$ cat config.mk
export PLATFORM = asap7
export DESIGN_NAME = xor_accum_pipe_flat
export DESIGN_NICKNAME = d
export VERILOG_FILES = /design/src/rtl/xor_accum_pipe_pkg.sv /design/src/rtl/xor_accum_pipe_if.sv /design/src/rtl/xor_accum_pipe_stage.sv /design/src/rtl/xor_accum_pipe.sv /design/src/flat_wrapper.sv
export SDC_FILE = /design/constraint.sdc
export NUM_CORES = 1
export LEC_CHECK = 0
export BUFFER_PORTS_ARGS = -buffer_cell BUFx2_ASAP7_75t_R
export CORE_MARGIN = 0.75
export CORE_UTILIZATION = 30
export CORNER = TC
export DETAILED_ROUTE_END_ITERATION = 7
export GPL_ROUTABILITY_DRIVEN = 0
export SLEW_MARGIN = 15
export SYNTH_ARGS = -nofsm -noshare
export SYNTH_HDL_FRONTEND = slang
export SYNTH_HIERARCHICAL = 1
export SYNTH_MINIMUM_KEEP_SIZE = 0
export SYNTH_SLANG_ARGS = --single-unit
$ cat constraint.sdc
# times in ps, capacitances in fF
create_clock -name clk -period 275 [get_ports clk]
set_input_delay 68.75 -clock clk [delete_from_list [all_inputs] [get_ports clk]]
set_output_delay 68.75 -clock clk [all_outputs]
set_load 3 [all_outputs]
$ cat src/rtl/xor_accum_pipe_pkg.sv
// Package for the XOR/accumulate pipeline.
// Holds the per-beat operation encoding shared by the interface and the top.
package xor_accum_pkg;

  localparam int OP_W = 2;

  typedef enum logic [OP_W-1:0] {
    OP_XOR    = 2'd0,
    OP_XNOR   = 2'd1,
    OP_ACCUM  = 2'd2,
    OP_PASS_A = 2'd3
  } op_e;

endpackage

$ cat src/rtl/xor_accum_pipe_if.sv
// Operand/result bus of the XOR/accumulate pipeline.
//  clear      producer -> block  synchronous accumulator clear
//  in_valid   producer -> block  operand beat valid
//  in_ready   block -> producer  beat accepted this cycle when both high
//  a, b       producer -> block  operands
//  mode       producer -> block  per-beat operation
//  out_valid  block -> consumer  result valid
//  out_ready  consumer -> block  consumer takes result
//  out_data   block -> consumer  result
//  out_parity block -> consumer  XOR-reduce of out_data
//  acc_data   block -> consumer  registered accumulator value
interface xor_accum_pipe_if
  import xor_accum_pkg::*;
#(
  parameter int WIDTH = 8
);
  logic             clear;
  logic             in_valid;
  logic             in_ready;
  logic [WIDTH-1:0] a;
  logic [WIDTH-1:0] b;
  op_e              mode;
  logic             out_valid;
  logic             out_ready;
  logic [WIDTH-1:0] out_data;
  logic             out_parity;
  logic [WIDTH-1:0] acc_data;

  modport master (
    output clear, in_valid, a, b, mode, out_ready,
    input  in_ready, out_valid, out_data, out_parity, acc_data
  );

  modport slave (
    input  clear, in_valid, a, b, mode, out_ready,
    output in_ready, out_valid, out_data, out_parity, acc_data
  );

endinterface

$ cat src/rtl/xor_accum_pipe_stage.sv
// One valid/data register of the pipeline with its enable logic.
//  clk, reset_n  clock, async active-low reset
//  in_v, in_d    beat offered by the previous stage
//  nxt_rdy       next stage (or consumer) takes this stage's beat
//  out_v, out_d  registered beat
//  rdy           this stage loads a new beat this cycle
module pipe_stage #(
  parameter int WIDTH = 8
) (
  input  logic             clk,
  input  logic             reset_n,
  input  logic             in_v,
  input  logic [WIDTH-1:0] in_d,
  input  logic             nxt_rdy,
  output logic             out_v,
  output logic [WIDTH-1:0] out_d,
  output logic             rdy
);

  logic             v_q, v_d;
  logic [WIDTH-1:0] d_q, d_d;

  // Empty or draining this cycle: bubbles are overwritten, never held.
  assign rdy = !v_q || nxt_rdy;

  always_comb begin
    v_d = v_q;
    d_d = d_q;
    if (rdy) begin
      v_d = in_v;
      // Data only moves with a real beat so it holds its last value otherwise.
      if (in_v) d_d = in_d;
    end
  end

  always_ff @(posedge clk or negedge reset_n) begin
    if (!reset_n) begin
      v_q <= 1'b0;
      d_q <= '0;
    end else begin
      v_q <= v_d;
      d_q <= d_d;
    end
  end

  assign out_v = v_q;
  assign out_d = d_q;

endmodule

$ cat src/rtl/xor_accum_pipe.sv
// WIDTH-bit XOR / XNOR / running-XOR accumulate / pass-A unit behind a
// STAGES-deep valid/ready pipeline with backpressure.
//  clk      rising-edge clock
//  reset_n  asynchronous active-low reset
//  bus      operand/result bus (slave side), see xor_accum_pipe_if
module xor_accum_pipe
  import xor_accum_pkg::*;
#(
  parameter int WIDTH  = 8,
  parameter int STAGES = 2
) (
  input  logic                clk,
  input  logic                reset_n,
  xor_accum_pipe_if.slave     bus
);

  logic [WIDTH-1:0] acc_q, acc_d;
  logic [WIDTH-1:0] acc_base;
  logic [WIDTH-1:0] res_d;
  logic             accept;

  logic             s1_v, s1_rdy, s1_nxt_rdy;
  logic [WIDTH-1:0] s1_d;
  logic             last_v;
  logic [WIDTH-1:0] last_d;

  always_comb begin
    accept   = bus.in_valid && s1_rdy;
    // Clear takes effect before an ACCUM beat in the same cycle.
    acc_base = bus.clear ? '0 : acc_q;
    acc_d    = acc_base;
    res_d    = '0;
    case (bus.mode)
      OP_XOR:    res_d = bus.a ^ bus.b;
      OP_XNOR:   res_d = ~(bus.a ^ bus.b);
      OP_ACCUM:  res_d = acc_base ^ bus.a ^ bus.b;
      OP_PASS_A: res_d = bus.a;
      default:   res_d = bus.a;
    endcase
    if (accept && bus.mode == OP_ACCUM) acc_d = acc_base ^ bus.a ^ bus.b;
  end

  always_ff @(posedge clk or negedge reset_n) begin
    if (!reset_n) acc_q <= '0;
    else          acc_q <= acc_d;
  end

  pipe_stage #(.WIDTH(WIDTH)) u_stage1 (
    .clk     (clk),
    .reset_n (reset_n),
    .in_v    (bus.in_valid),
    .in_d    (res_d),
    .nxt_rdy (s1_nxt_rdy),
    .out_v   (s1_v),
    .out_d   (s1_d),
    .rdy     (s1_rdy)
  );

  // Each later stage keeps its own scalar handshake nets so the ready chain
  // is a plain combinational path from out_ready back to in_ready.
  if (STAGES == 1) begin : g_single
    assign s1_nxt_rdy = bus.out_ready;
    assign last_v     = s1_v;
    assign last_d     = s1_d;
  end else begin : g_chain
    for (genvar i = 2; i <= STAGES; i++) begin : g_stage
      logic             prv_v, nxt_rdy, v, rdy;
      logic [WIDTH-1:0] prv_d, d;

      if (i == 2) begin : g_head
        assign prv_v = s1_v;
        assign prv_d = s1_d;
      end else begin : g_body
        assign prv_v = g_stage[i-1].v;
        assign prv_d = g_stage[i-1].d;
      end

      if (i == STAGES) begin : g_tail
        assign nxt_rdy = bus.out_ready;
      end else begin : g_link
        assign nxt_rdy = g_stage[i+1].rdy;
      end

      pipe_stage #(.WIDTH(WIDTH)) u_stage (
        .clk     (clk),
        .reset_n (reset_n),
        .in_v    (prv_v),
        .in_d    (prv_d),
        .nxt_rdy (nxt_rdy),
        .out_v   (v),
        .out_d   (d),
        .rdy     (rdy)
      );
    end

    assign s1_nxt_rdy = g_stage[2].rdy;
    assign last_v     = g_stage[STAGES].v;
    assign last_d     = g_stage[STAGES].d;
  end

  assign bus.in_ready   = s1_rdy;
  assign bus.out_valid  = last_v;
  assign bus.out_data   = last_d;
  assign bus.out_parity = ^last_d;
  assign bus.acc_data   = acc_q;

endmodule

$ cat src/flat_wrapper.sv
// flat-port wrapper written by rule: the top's interface ports become plain ports
module xor_accum_pipe_flat import xor_accum_pkg::*;
#(
  parameter int WIDTH  = 8,
  parameter int STAGES = 2
)
  (clk, reset_n, bus_clear, bus_in_valid, bus_a, bus_b, bus_mode, bus_out_ready, bus_in_ready, bus_out_valid, bus_out_data, bus_out_parity, bus_acc_data);
  xor_accum_pipe_if #(.WIDTH(WIDTH)) bus_i ();
  input  logic clk;
  input  logic reset_n;
  input wire logic [$bits(bus_i.clear)-1:0] bus_clear;
  input wire logic [$bits(bus_i.in_valid)-1:0] bus_in_valid;
  input wire logic [$bits(bus_i.a)-1:0] bus_a;
  input wire logic [$bits(bus_i.b)-1:0] bus_b;
  input wire logic [$bits(bus_i.mode)-1:0] bus_mode;
  input wire logic [$bits(bus_i.out_ready)-1:0] bus_out_ready;
  output wire logic [$bits(bus_i.in_ready)-1:0] bus_in_ready;
  output wire logic [$bits(bus_i.out_valid)-1:0] bus_out_valid;
  output wire logic [$bits(bus_i.out_data)-1:0] bus_out_data;
  output wire logic [$bits(bus_i.out_parity)-1:0] bus_out_parity;
  output wire logic [$bits(bus_i.acc_data)-1:0] bus_acc_data;
  assign bus_i.clear = bus_clear;
  assign bus_i.in_valid = bus_in_valid;
  assign bus_i.a = bus_a;
  assign bus_i.b = bus_b;
  assign bus_i.mode = bus_mode;
  assign bus_i.out_ready = bus_out_ready;
  assign bus_in_ready = bus_i.in_ready;
  assign bus_out_valid = bus_i.out_valid;
  assign bus_out_data = bus_i.out_data;
  assign bus_out_parity = bus_i.out_parity;
  assign bus_acc_data = bus_i.acc_data;
  xor_accum_pipe #(.WIDTH(WIDTH), .STAGES(STAGES)) u_core (.clk(clk), .reset_n(reset_n), .bus(bus_i));
endmodule
; Word level (Yosys, flattened, before mapping)
; Cells that the tools add are included.
[totals]
regBits = 26
input_bits = 23
output_inout_bits = 19
elab_cells = 25
[op_classes]
n_eq_ne = 3
muxes = 3
bitwise = 4
n_reduce_logical = 10
[ops]
columns = cell, count
row1 = $pmux 8 s4, 1
row2 = $xor 8x8->8, 3
row3 = $mux 8, 2
row4 = $not 8->8, 1
row5 = $reduce_xor 8->1, 1
row6 = $eq 2x2->1 const B, 2
row7 = $reduce_and 2->1, 2
row8 = $eq 2x1->1 const B, 1
row9 = $logic_and 1x1->1, 2
row10 = $logic_not 1->1, 2
row11 = $logic_not 2->1, 1
row12 = $logic_or 1x1->1, 2

; Logic depth before layout (Yosys ltp)
; Gate-level depths: netlist of run 1.
[depth]
ltp_word = 6
mapped_depth = 9
mapped_depth_nobuf = 6

; Modules after synthesis
; The synthesis of run 1 kept the hierarchy.
[modules_own_cells]
columns = module, instances, cells_per_inst, area_per_inst_um2
row1 = xor_accum_pipe, 1, 131, 17.117
row2 = pipe_stage, 2, 43, 6.517

; Worst setup path before layout of run 1
; Ideal clock, no wire load.
[synth_timing]
kind = input-to-reg
startpoint = input port bus_out_ready
endpoint = register u_core.acc_q[0], in the netlist u_core/bus.acc_data[0]
setup_time_ps = 23.8
t_arrival_ps = 274.6
required_ps = 251.2
setup_slack_ps = -23.3
cell_stages = 9
path_cell_list = BUFx6f OR2x2 BUFx3 BUFx6f OR2x2 BUFx3 AND4x2 AND2x2 XNOR2x1
[synth_between]
elab_chain_cells = 5
[synth_lines]
columns = item, line_no
row1 = "start, declared", flat_wrapper.sv:16  ; input wire logic [$bits(bus_i.out_ready)-1:0] bus_out_ready;
row2 = $logic_or 1x1->1, xor_accum_pipe_stage.sv:24  ; assign rdy = !v_q || nxt_rdy;
row3 = named net u_core.g_chain.g_stage[2].rdy, xor_accum_pipe.sv:67  ; logic prv_v, nxt_rdy, v, rdy;
row4 = $logic_or 1x1->1, xor_accum_pipe_stage.sv:24
row5 = named net bus_in_ready, flat_wrapper.sv:17  ; output wire logic [$bits(bus_i.in_ready)-1:0] bus_in_ready;
row6 = $logic_and 1x1->1, xor_accum_pipe.sv:28  ; accept = bus.in_valid && s1_rdy;
row7 = $logic_and 1x1->1, xor_accum_pipe.sv:40  ; if (accept && bus.mode == OP_ACCUM) acc_d = acc_base ^ bus.a ^ bus.b;
row8 = $mux 8, xor_accum_pipe.sv:40
row9 = named net u_core.acc_d[0], xor_accum_pipe.sv:17  ; logic [WIDTH-1:0] acc_q, acc_d;
row10 = "end signal, assigned", xor_accum_pipe.sv:44  ; if (!reset_n) acc_q <= '0;
row11 = "end signal, assigned", xor_accum_pipe.sv:45  ; else acc_q <= acc_d;
row12 = "end, declared", xor_accum_pipe.sv:17
; The timed path passes the listed nets, and every way through them passes these cells.
; A chain may end at the register's enable or synchronous reset.

; Final worst setup path of run 1
[layout_timing]
startpoint = register u_core.g_chain.g_stage[2].u_stage.d_q[1]
endpoint = output port bus_out_parity
[layout_between]
elab_chain_cells = 1
[layout_lines]
columns = item, line_no
row1 = "start, declared", xor_accum_pipe_stage.sv:21  ; logic [WIDTH-1:0] d_q, d_d;
row2 = "start signal, assigned", xor_accum_pipe_stage.sv:39  ; d_q <= '0;
row3 = "start signal, assigned", xor_accum_pipe_stage.sv:42  ; d_q <= d_d;
row4 = $reduce_xor 8->1, xor_accum_pipe.sv:104  ; assign bus.out_parity = ^last_d;
row5 = "end, declared", flat_wrapper.sv:20  ; output wire logic [$bits(bus_i.out_parity)-1:0] bus_out_parity;
; No other way between the ends.

==> results of run 1 <==
[flip-flops by register name (all words and copies together), names as in the netlist]
register	flops
u_core/bus.acc_data	8
u_core/g_chain.g_stage.u_stage/out_d	8
u_core/g_chain.g_stage.u_stage/out_v	1
u_core/u_stage1/out_d	8
u_core/u_stage1/out_v	1
[how the worst max path moves through the flow]
stage | from | to | slack [ps]
floorplan | bus_out_ready | u_core/bus.acc_data[0]$_DFF_PN0_ | -15
global placement | bus_clear | u_core/u_stage1/out_d[4]$_DFFE_PN0P_ | -11
detailed placement | bus_clear | u_core/u_stage1/out_d[4]$_DFFE_PN0P_ | -13
CTS | u_core/g_chain.g_stage[2].u_stage/out_d[6]$_DFFE_PN0P_ | bus_out_parity | -49
global route | u_core/g_chain.g_stage[2].u_stage/out_d[0]$_DFFE_PN0P_ | bus_out_parity | -56
finish | u_core/g_chain.g_stage[2].u_stage/out_d[1]$_DFFE_PN0P_ | bus_out_parity | -47
[layout by cell type, fill, tap and decap left out, types with 3 or more instances in the layout]
cell type / n
BUFx3_ASAP7_75t_R: 33
INVx1_ASAP7_75t_R: 22
TIEHIx1_ASAP7_75t_R: 26
XOR2x2_ASAP7_75t_R: 16
BUFx2_ASAP7_75t_R: 42
INVx2_ASAP7_75t_R: 7
XNOR2x1_ASAP7_75t_R: 4
OAI21x1_ASAP7_75t_R: 3
OR3x1_ASAP7_75t_R: 8
XNOR2x2_ASAP7_75t_R: 11
OA211x2_ASAP7_75t_R: 23
NAND2x1_ASAP7_75t_R: 14
AND2x2_ASAP7_75t_R: 4
AO21x2_ASAP7_75t_R: 16
NAND3x1_ASAP7_75t_R: 7
BUFx6f_ASAP7_75t_R: 3
AND2x4_ASAP7_75t_R: 4
AOI21x1_ASAP7_75t_R: 7
OR2x2_ASAP7_75t_R: 9
AO21x1_ASAP7_75t_R: 14
DFFASRHQNx1_ASAP7_75t_R: 26
[Yosys cell counts]
| library cell | n | share of area, % |
|---|---|---|
| INVx1_ASAP7_75t_R | 28 | 4.1 |
| DFFASRHQNx1_ASAP7_75t_R | 26 | 33 |
| OA211x2_ASAP7_75t_R | 23 | 8.9 |
| AO21x2_ASAP7_75t_R | 16 | 5.4 |
| XOR2x2_ASAP7_75t_R | 16 | 8.5 |
| AO21x1_ASAP7_75t_R | 14 | 4.1 |
| NAND2x1_ASAP7_75t_R | 14 | 4.1 |
| XNOR2x2_ASAP7_75t_R | 11 | 5.9 |
| BUFx6f_ASAP7_75t_R | 10 | 4.8 |
| OR2x2_ASAP7_75t_R | 10 | 2.9 |
| AND2x2_ASAP7_75t_R | 8 | 2.3 |
| OR3x1_ASAP7_75t_R | 8 | 2.3 |
| AOI21x1_ASAP7_75t_R | 7 | 2.7 |
| NAND3x1_ASAP7_75t_R | 7 | 3.7 |
| XNOR2x1_ASAP7_75t_R | 4 | 2.3 |
| OAI21x1_ASAP7_75t_R | 3 | 1.2 |
| TIEHIx1_ASAP7_75t_R | 3 | 0.44 |
| BUFx3_ASAP7_75t_R | 2 | 0.58 |
| NAND2x2_ASAP7_75t_R | 2 | 0.97 |
| AND4x2_ASAP7_75t_R | 1 | 0.39 |
| AO31x2_ASAP7_75t_R | 1 | 0.77 |
| INVx2_ASAP7_75t_R | 1 | 0.19 |
| INVx8_ASAP7_75t_R | 1 | 0.48 |
| OA21x2_ASAP7_75t_R | 1 | 0.34 |
[power by group through the flow]
stage | sequential, mW | combinational, mW | clock (mW)
CTS | 0.115 | 0.215 | 0.0524
detailed placement | 0.117 | 0.191 | 0
floorplan | 0.116 | 0.151 | 0
global route | 0.116 | 0.225 | 0.0549
finish | 0.115 | 0.215 | 0.0503
global placement | 0.117 | 0.189 | 0
[layout make-up]
type | instances | area share (%)
Multi-Input combinational cell | 146 | 45.3
Sequential cell | 26 | 25.6
Timing Repair Buffer | 75 | 16.0
Inverter | 30 | 3.94
Tie cell | 26 | 2.95
Clock buffer | 3 | 0.568
Tap cell | 72 | 5.45
Clock inverter | 1 | 0.189
[through the flow]
| step | util (%) | cells | setup slack (ps) | hold WS, ps | setup TNS [ps] |
|---|---|---|---|---|---|
| 6_report | 39.6 | 379 | -46.7 | 27.0 | -46.7 |
| 3_5_place_dp | 38.3 | 367 | -12.8 | 72.9 | -79.6 |
| 2_1_floorplan | - | 240 | -15.0 | 47.6 | -111 |
| 4_1_cts | 39.4 | 377 | -49.2 | 26.9 | -49.2 |
| 5_1_grt | 39.6 | 379 | -56.1 | 27.9 | -56.3 |
| 3_3_place_gp | 38.3 | 367 | -11.5 | 72.9 | -69.4 |
[cells by family after synthesis]
| group | count (synthesis) | synth area share [%] |
|---|---|---|
| AOI/OAI and AO/OA | 65 | 23.4 |
| xor gates and xnor gates | 31 | 16.7 |
| buffers and inverters | 42 | 10.2 |
| DFF | 26 | 32.7 |
| other | 3 | 0.435 |
| and+or+nand+nor | 50 | 16.7 |
[routing by layer]
| layer | vias to the layer above | wire (um) | GRT usage (%) |
|---|---|---|---|
| M5 | 0 | 10 | 0.837 |
| M7 | - | 0 | 0 |
| M6 | 0 | 0 | 0 |
| M1 | 857 | - | - |
| M3 | 69 | 254 | 9.90 |
| M2 | 1193 | 244 | 12.4 |
| M4 | 12 | 32 | 1.58 |
[repair_timing]
action / in CTS / in global routing
gates resized for setup: 10 / 2
hold buffers: 0 / 0
endpoints found under the setup margin: 2 / 2
pin swaps: 3 / 5
setup buffers: 6 / 2
==> summary.md, run 1 <==
| Metric | Value |
|---|---|
| Setup Crit Path Kind | `reg2out` |
| Register bit count reported by yosys | `26` |
| Initial Utilization | `31.1%` |
| Category of cells accounting for the largest share of critical-path delay | `XOR/XNOR gates` |
| Diodes inserted | `0` |
| Final net count | `331` |
| Number of setup violations in the final report | `1` |
| Reg2reg start | `u_core/bus.acc_data[0]$_DFF_PN0_` |
| Number of pins exceeding their max-slew limit in the final report | `0` |
| Cell depth of the worst setup path | `5` |
| Setup crit start kind | `register` |
| Fillers | `489` |
| Critical Path AT | `253 ps` |
| RR Endpoint | `u_core/u_stage1/out_d[0]$_DFFE_PN0P_` |
| Final Hold Vio Count | `0` |
| Biggest cell delay along the critical path | `69 ps` |
| Routed WL per cell | `1.43 um` |
| Sw frac | `35.8%` |
| Total power draw | `380 uW` |
| Number of global-route vias before repair | `2039` |
| Clock buffer depth | `2` |
| Rel. slew slack | `62.9%` |
| # clock sinks | `26` |
| Area added between synthesis and finish | `27.7%` |
| Leak | `29.9 nW` |
| Setup repair after global routing missed its margin | `yes` |
| Number of input and output port buffers inserted | `41` |
| Total routed wirelength | `542 um` |
| Worst hold path type | `in2async` |
| Cell at the root of the clock tree | `BUFx2_ASAP7_75t_R` |
| Internal | `244 uW` |
| Vias after detailed routing | `2131` |
| Share of the cycle needed by the critical path after routing | `117%` |
| Least setup slack across all paths after layout | `-46.7 ps` |
| Maximum clock rate | `3110 MHz` |
| Buffers and inverters on the worst path | `2` |
| Largest net degree at the start of global routing | `27` |
| Largest voltage drop on the vdd net | `0.00565 V` |
| # Max-Cap Violations | `0` |
| Standard-cell row count | `36` |
| Warnings from Yosys | `35` |
| TritonCTS clock tree | `done` |
| Post-Place Cell Area | `37.2 um^2` |
| Netlist area before placement | `30.2 um^2` |
| Post-synthesis sequential area ratio | `32.7%` |
| DRC Markers | `0` |
| Average cell area after synthesis | `0.139 um^2` |
| Violations in the final reports | `setup timing` |
| Logic gate share of total power | `56.5%` |
| Die boundary height | `11.5 um` |
| R2R setup slack | `19 ps` |
| Core outline area | `97.1 um^2` |
| Footprint of the multi-input gates | `17.4 um^2` |
| Count of distinct cell types in the synthesized netlist | `24` |
| Clock power share | `13.2%` |
| Worst r2r path cells | `6` |
| Category of the worst setup path capture point | `output port` |
| Most frequent CP cell | `XNOR2x2_ASAP7_75t_R` |
| Remaining antenna violation count | `0` |
| Area taken by flip-flops and latches | `9.86 um^2` |
| DRT iter0 DRCs | `15` |
| CP max FO | `2` |
| Global-route wire length before repair | `905 um` |
| Post-route clock skew | `6.80 ps` |
| Global route total overflow | `0` |
| Clock-pin slew on the worst setup and hold paths | `51 ps` |
| Source-to-sink clock delay at the later pin of the worst-skew pair | `53 ps` |
| DIE WIDTH | `11.5 um` |
| Final std cell area, no fill | `38.5 um^2` |
| Power density over the cells | `9880 nW/um^2` |
| Inserted Clock Buffers | `3` |
| Actual slew at the worst max-slew pin | `119 ps` |
| Reg power frac | `30.2%` |
| Final min period | `322 ps` |
| Switching power | `136 uW` |
| HPWL Detailed | `424 um` |
| Ratio of cells with drive above 1 in the final layout | `57.3%` |
| Maximum level of the CTS H-tree | `1` |
| Vias per cell | `5.62` |
| Result of the run | `finished with violations` |
| Number of instances in the synthesized netlist | `217` |
| Cell-by-cell listing of the critical path | `INVx2 > XNOR2x2 > XNOR2x2 > XNOR2x2 > BUFx6f` |
| Data required time of the worst path | `206 ps` |
| Number of I/O pins | `42` |
| Number of iterations in the first detailed-routing pass | `3` |
| Area enclosed by the die boundary | `133 um^2` |
| Total routing usage reported by global routing | `5.08%` |
| Slowest cell on crit path | `DFFASRHQNx1_ASAP7_75t_R` |
Note: power is estimated with default switching activity, not from simulation.
==> inputs of run 2 (changes only) <==
==> constraint.sdc (replaced) <==
# times in ps, capacitances in fF
create_clock -name clk -period 380 [get_ports clk]
set_input_delay 95 -clock clk [delete_from_list [all_inputs] [get_ports clk]]
set_output_delay 95 -clock clk [all_outputs]
set_load 3 [all_outputs]
==> run 2 against run 1 <==
The run now ends clean. Final area decreased by 9.1%. Power decreased by 34%. Sequential share of layout area rose by 2.6 points. Critical endpoint is now bus_in_ready.
==> summary.md, run 2 (synthesis results as in run 1) <==
| Metric | Value |
|---|---|
| Routed WL per cell | `1.46 um` |
| Switching power | `92.4 uW` |
| Final net count | `298` |
| Sw frac | `37.1%` |
| Rel. slew slack | `63.9%` |
| # clock sinks | `26` |
| Vias after detailed routing | `1958` |
| Clock power share | `14.7%` |
| Actual slew at the worst max-slew pin | `115 ps` |
| Number of setup violations in the final report | `0` |
| DRT iter0 DRCs | `45` |
| Initial Utilization | `31.1%` |
| Number of global-route vias before repair | `1838` |
| Standard-cell row count | `36` |
| Number of buffers inserted by post-CTS setup repair | `0` |
| # Max-Cap Violations | `0` |
| Cells resized by post-CTS repair | `0` |
| Final min period | `362 ps` |
| Cell at the root of the clock tree | `BUFx2_ASAP7_75t_R` |
| Number of input and output port buffers inserted | `41` |
| Reg power frac | `33.4%` |
| Total routed wirelength | `506 um` |
| Setup Crit Path Kind | `reg2out` |
| Area enclosed by the die boundary | `133 um^2` |
| Vias per cell | `5.66` |
| Critical Path AT | `267 ps` |
| Number of pins exceeding their max-slew limit in the final report | `0` |
| Fillers | `529` |
| Post-route clock skew | `5.41 ps` |
| Global-route wire length before repair | `841 um` |
| HPWL Detailed | `399 um` |
| CP max FO | `11` |
| Leak | `24.0 nW` |
| Number of I/O pins | `42` |
| Total routing usage reported by global routing | `4.76%` |
| Number of iterations in the first detailed-routing pass | `3` |
| Clock buffer depth | `2` |
| Die boundary height | `11.5 um` |
| Maximum level of the CTS H-tree | `1` |
| Data required time of the worst path | `285 ps` |
| Area added between synthesis and finish | `16.1%` |
| Remaining antenna violation count | `0` |
| Power density over the cells | `7120 nW/um^2` |
| Source-to-sink clock delay at the later pin of the worst-skew pair | `53 ps` |
| Setup crit start kind | `register` |
| Clock-pin slew on the worst setup and hold paths | `48 ps` |
| Largest voltage drop on the vdd net | `0.00341 V` |
| Maximum clock rate | `2760 MHz` |
| Category of the worst setup path capture point | `output port` |
| DRC Markers | `0` |
| Most common cell after layout, fill and taps aside | `BUFx2_ASAP7_75t_R` |
| Setup total negative slack | `0 ps` |
| Global route total overflow | `0` |
| Setup repair after global routing missed its margin | `no` |
| Diodes inserted | `0` |
| Core outline area | `97.1 um^2` |
| TritonCTS clock tree | `done` |
| Worst r2r path cells | `5` |
| Logic gate share of total power | `52.0%` |
| Largest net degree at the start of global routing | `27` |
| Hold Buf Count CTS | `0` |
| Final Hold Vio Count | `0` |
| Inserted Clock Buffers | `3` |
| Share of the cycle needed by the critical path after routing | `95.3%` |
| Most frequent cells in the layout | `44 x BUFx2_ASAP7_75t_R, 28 x INVx1_ASAP7_75t_R, 26 x DFFASRHQNx1_ASAP7_75t_R, 26 x TIEHIx1_ASAP7_75t_R, 23 x OA211x2_ASAP7_75t_R` |
| DIE WIDTH | `11.5 um` |
| Ratio of cells with drive above 1 in the final layout | `50.0%` |
| Internal | `157 uW` |
| Result of the run | `complete, no violations` |
| Final hold slack | `51.6 ps` |
| Worst hold path type | `in2async` |
==> run 2: cell count changes in the layout (fill, tap and decap cells not counted) <==
cell	before	now
BUFx6f_ASAP7_75t_R	3	0
INVx1_ASAP7_75t_R	22	28
AND2x4_ASAP7_75t_R	4	0
BUFx2_ASAP7_75t_R	42	44
AND2x2_ASAP7_75t_R	4	8
BUFx3_ASAP7_75t_R	33	1
INVx2_ASAP7_75t_R	7	1
OR2x2_ASAP7_75t_R	9	10
OR2x6_ASAP7_75t_R	1	0
==> run 2: per-stage QoR <==
step	util [%]	instance area [um^2]	setup slack (ps)	total power, mW	std cells
after floorplan	-	31.2	55.4	0.191	240
after global placement	35.7	34.7	50.1	0.216	342
after detailed placement	35.7	34.7	48.7	0.217	342
after CTS	36.0	35.0	14.7	0.252	346
after global routing	36.0	35.0	3.56	0.260	346
final	36.0	35.0	18.0	0.249	346
==> run 2: cell type report <==
cell class / count / area [um^2] / area share (%)
Clock inverter: 1 / 0.0729 / 0.208
Tie cell: 26 / 1.14 / 3.25
Sequential cell: 26 / 9.86 / 28.2
Multi-Input combinational cell: 146 / 17.1 / 48.9
Tap cell: 72 / 2.10 / 6.00
Clock buffer: 3 / 0.219 / 0.625
Inverter: 30 / 1.43 / 4.08
Timing Repair Buffer: 42 / 3.08 / 8.79
==> run 2: worst paths after layout <==
kind / from / to / slack, ps
setup / recovery: u_core/g_chain.g_stage[2].u_stage/out_v$_DFFE_PN0P_ / bus_in_ready / 18
hold / removal: reset_n / u_core/g_chain.g_stage[2].u_stage/out_d[3]$_DFFE_PN0P_ / 52
setup reg to reg: u_core/g_chain.g_stage[2].u_stage/out_v$_DFFE_PN0P_ / u_core/bus.acc_data[0]$_DFF_PN0_ / 81
hold reg to reg: u_core/u_stage1/out_d[2]$_DFFE_PN0P_ / u_core/u_stage1/out_d[2]$_DFFE_PN0P_ / 70
max in group asynchronous: reset_n / u_core/bus.acc_data[6]$_DFF_PN0_ / 300
min in group clk: bus_in_valid / u_core/u_stage1/out_v$_DFFE_PN0P_ / 67
==> run 2: per-layer routing <==
layer / up-vias / wire length [um] / share of wire (%) / global-route usage [%]
M1: 793 / - / - / -
M2: 1081 / 222 / 44 / 10.8
M3: 68 / 236 / 47 / 9.30
M4: 16 / 35 / 6.9 / 2.09
M5: 0 / 12 / 2.4 / 1.05
M6: 0 / 0 / 0 / 0
M7: - / 0 / 0 / 0
==> run 2: power groups by stage <==
stage | clock (mW) | combinational, mW | sequential, mW
2_1_floorplan | 0 | 0.107 | 0.0842
3_3_place_gp | 0 | 0.130 | 0.0855
3_5_place_dp | 0 | 0.131 | 0.0857
4_1_cts | 0.0380 | 0.131 | 0.0832
5_1_grt | 0.0403 | 0.136 | 0.0839
6_report | 0.0365 | 0.130 | 0.0831
==> run 2: critical path, stage by stage, from the launching register on <==
cell,delay (ps)
DFFASRHQNx1_ASAP7_75t_R,97
OR2x2_ASAP7_75t_R,50
OR2x2_ASAP7_75t_R,37
BUFx2_ASAP7_75t_R,27
==> inputs of run 3 (changes only) <==
==> constraint.sdc (replaced) <==
# times in ps, capacitances in fF
create_clock -name clk -period 430 [get_ports clk]
set_input_delay 107.5 -clock clk [delete_from_list [all_inputs] [get_ports clk]]
set_output_delay 107.5 -clock clk [all_outputs]
set_load 3 [all_outputs]
==> run 3 against run 2 <==
Global-route usage is 0.12 points higher. Routed wire length up 2.2%. Clock power shrank 13%. Power fell by 12%. Register-to-register slack improved by 45 ps. Non-clock buffer count down 1. Critical path depth unchanged. First-iteration DRC count down 11%. Sequential power shrank 12%. Largest cell class unchanged.
==> summary.md, run 3 (synthesis results as in run 1) <==
| Metric | Value |
|---|---|
| Result of the run | `complete, no violations` |
| Post-Place Cell Area | `34.6 um^2` |
| M3 layer wire length in the routed design | `240 um` |
| Maximum clock rate | `2660 MHz` |
| Routed WL per cell | `1.50 um` |
| Ratio of cells with drive above 1 in the final layout | `49.8%` |
| Number of iterations in the first detailed-routing pass | `3` |
| Maximum level of the CTS H-tree | `1` |
| Number of input and output port buffers inserted | `41` |
| M4 Routed Length | `39 um` |
| Actual slew at the worst max-slew pin | `116 ps` |
| Remaining antenna violation count | `0` |
| Share of the cycle needed by the critical path after routing | `87.5%` |
| Clock-pin slew on the worst setup and hold paths | `47 ps` |
| Layout Cells excl Fill | `345` |
| Final net count | `297` |
| Hold Buf Count CTS | `0` |
| Placement Setup Slack | `77.7 ps` |
| Power density over the cells | `6300 nW/um^2` |
| Setup repair after global routing missed its margin | `no` |
| Area enclosed by the die boundary | `133 um^2` |
| Final hold slack | `65.6 ps` |
| Global-route wire length before repair | `856 um` |
| M4 track utilization from global routing | `2.00%` |
| Utilization after layout | `35.9%` |
| Most frequent cells in the layout | `44 x BUFx2_ASAP7_75t_R, 28 x INVx1_ASAP7_75t_R, 26 x DFFASRHQNx1_ASAP7_75t_R, 26 x TIEHIx1_ASAP7_75t_R, 23 x OA211x2_ASAP7_75t_R` |
| Most common cell after layout, fill and taps aside | `BUFx2_ASAP7_75t_R` |
| Inserted Clock Buffers | `3` |
| Number of global-route vias before repair | `1869` |
| Grt M2 use | `11.1%` |
| Final std cell area, no fill | `34.9 um^2` |
| Largest voltage drop on the vdd net | `0.00307 V` |
| Die boundary height | `11.5 um` |
| Number of buffers inserted by post-CTS setup repair | `0` |
| CP max FO | `11` |
| Final min period | `376 ps` |
| Least setup slack across all paths after layout | `53.9 ps` |
| Total power draw | `220 uW` |
| Length of routed wiring on M2 | `222 um` |
| HPWL Detailed | `400 um` |
| M3 layer usage reported by global route | `9.53%` |
| Layer with the highest usage after global routing | `M2` |
| Standard-cell row count | `36` |
| Initial Utilization | `31.1%` |
| DRT iter0 DRCs | `40` |
| Diodes inserted | `0` |
| Cell Count Post-Placement | `341` |
| Setup Crit Path Kind | `reg2out` |
| Core outline area | `97.1 um^2` |
| Area added between synthesis and finish | `15.8%` |
| Setup crit start kind | `register` |
| Critical Path AT | `269 ps` |
| DRC Markers | `0` |
| Vias after detailed routing | `2019` |
| Number of setup violations in the final report | `0` |
| Number of pins exceeding their max-slew limit in the final report | `0` |
| Clock buffer depth | `2` |
| Worst hold path type | `in2async` |
| Leak | `23.9 nW` |
| # Max-Cap Violations | `0` |
| Cell at the root of the clock tree | `BUFx2_ASAP7_75t_R` |
| Rel. slew slack | `63.7%` |
| Largest net degree at the start of global routing | `27` |
| Source-to-sink clock delay at the later pin of the worst-skew pair | `53 ps` |
| Total routing usage reported by global routing | `4.88%` |
| Total routed wirelength | `517 um` |
| Cells resized by post-CTS repair | `0` |
| Vias per cell | `5.85` |
| Post-route clock skew | `5.84 ps` |
| Setup total negative slack | `0 ps` |
| # clock sinks | `26` |
| Global route total overflow | `0` |
| DIE WIDTH | `11.5 um` |
| Category of the worst setup path capture point | `output port` |
| Data required time of the worst path | `323 ps` |
| Final Hold Vio Count | `0` |
| TritonCTS clock tree | `done` |
| Number of I/O pins | `42` |
run 3: cell types whose count changed in the layout (fill, tap and decap cells not counted):
cell               previous run  this run
BUFx3_ASAP7_75t_R             1         0
run 3: routing by layer:
metal | part of all wire [%] | vias up
M1 | - | 792
M2 | 43 | 1141
M3 | 46 | 71
M4 | 7.5 | 15
M5 | 2.7 | 0
M6 | 0 | 0
M7 | 0 | -
run 3: worst paths after layout:
path                                                                          start                                                endpoint  slack, ps  cells after the start
worst max-delay path            u_core/g_chain.g_stage[2].u_stage/out_v$_DFFE_PN0P_                                            bus_in_ready         54                      3
worst min-delay path                                                        reset_n  u_core/g_chain.g_stage[2].u_stage/out_d[2]$_DFFE_PN0P_         66                      1
worst max register to register  u_core/g_chain.g_stage[2].u_stage/out_v$_DFFE_PN0P_                        u_core/bus.acc_data[6]$_DFF_PN0_        126                      5
worst min register to register                 u_core/u_stage1/out_d[3]$_DFFE_PN0P_                    u_core/u_stage1/out_d[3]$_DFFE_PN0P_         70                      2
max in group asynchronous                                                   reset_n                    u_core/u_stage1/out_d[3]$_DFFE_PN0P_        337                      1
min in group clk                               u_core/u_stage1/out_d[3]$_DFFE_PN0P_                    u_core/u_stage1/out_d[3]$_DFFE_PN0P_         70                      2
run 3: worst max-delay path, stage by stage (launching register included):
cell                     delay (ps)
DFFASRHQNx1_ASAP7_75t_R          98
OR2x2_ASAP7_75t_R                52
OR2x2_ASAP7_75t_R                38
BUFx2_ASAP7_75t_R                27
run 3: layout make-up:
| type | count | area, um^2 |
|---|---|---|
| Timing Repair Buffer | 41 | 2.99 |
| Inverter | 30 | 1.43 |
| Clock buffer | 3 | 0.219 |
| Multi-Input combinational cell | 146 | 17.1 |
| Fill cell | 498 | 62.2 |
| Tie cell | 26 | 1.14 |
| Clock inverter | 1 | 0.0729 |
| Sequential cell | 26 | 9.86 |
| Tap cell | 72 | 2.10 |
run 3: power by group:
group | switching [mW] | internal, mW | total, mW
clock | 0.0233 | 0.00832 | 0.0317
combinational | 0.0537 | 0.0611 | 0.115
sequential | 0.00457 | 0.0690 | 0.0735
total | 0.0816 | 0.138 | 0.220
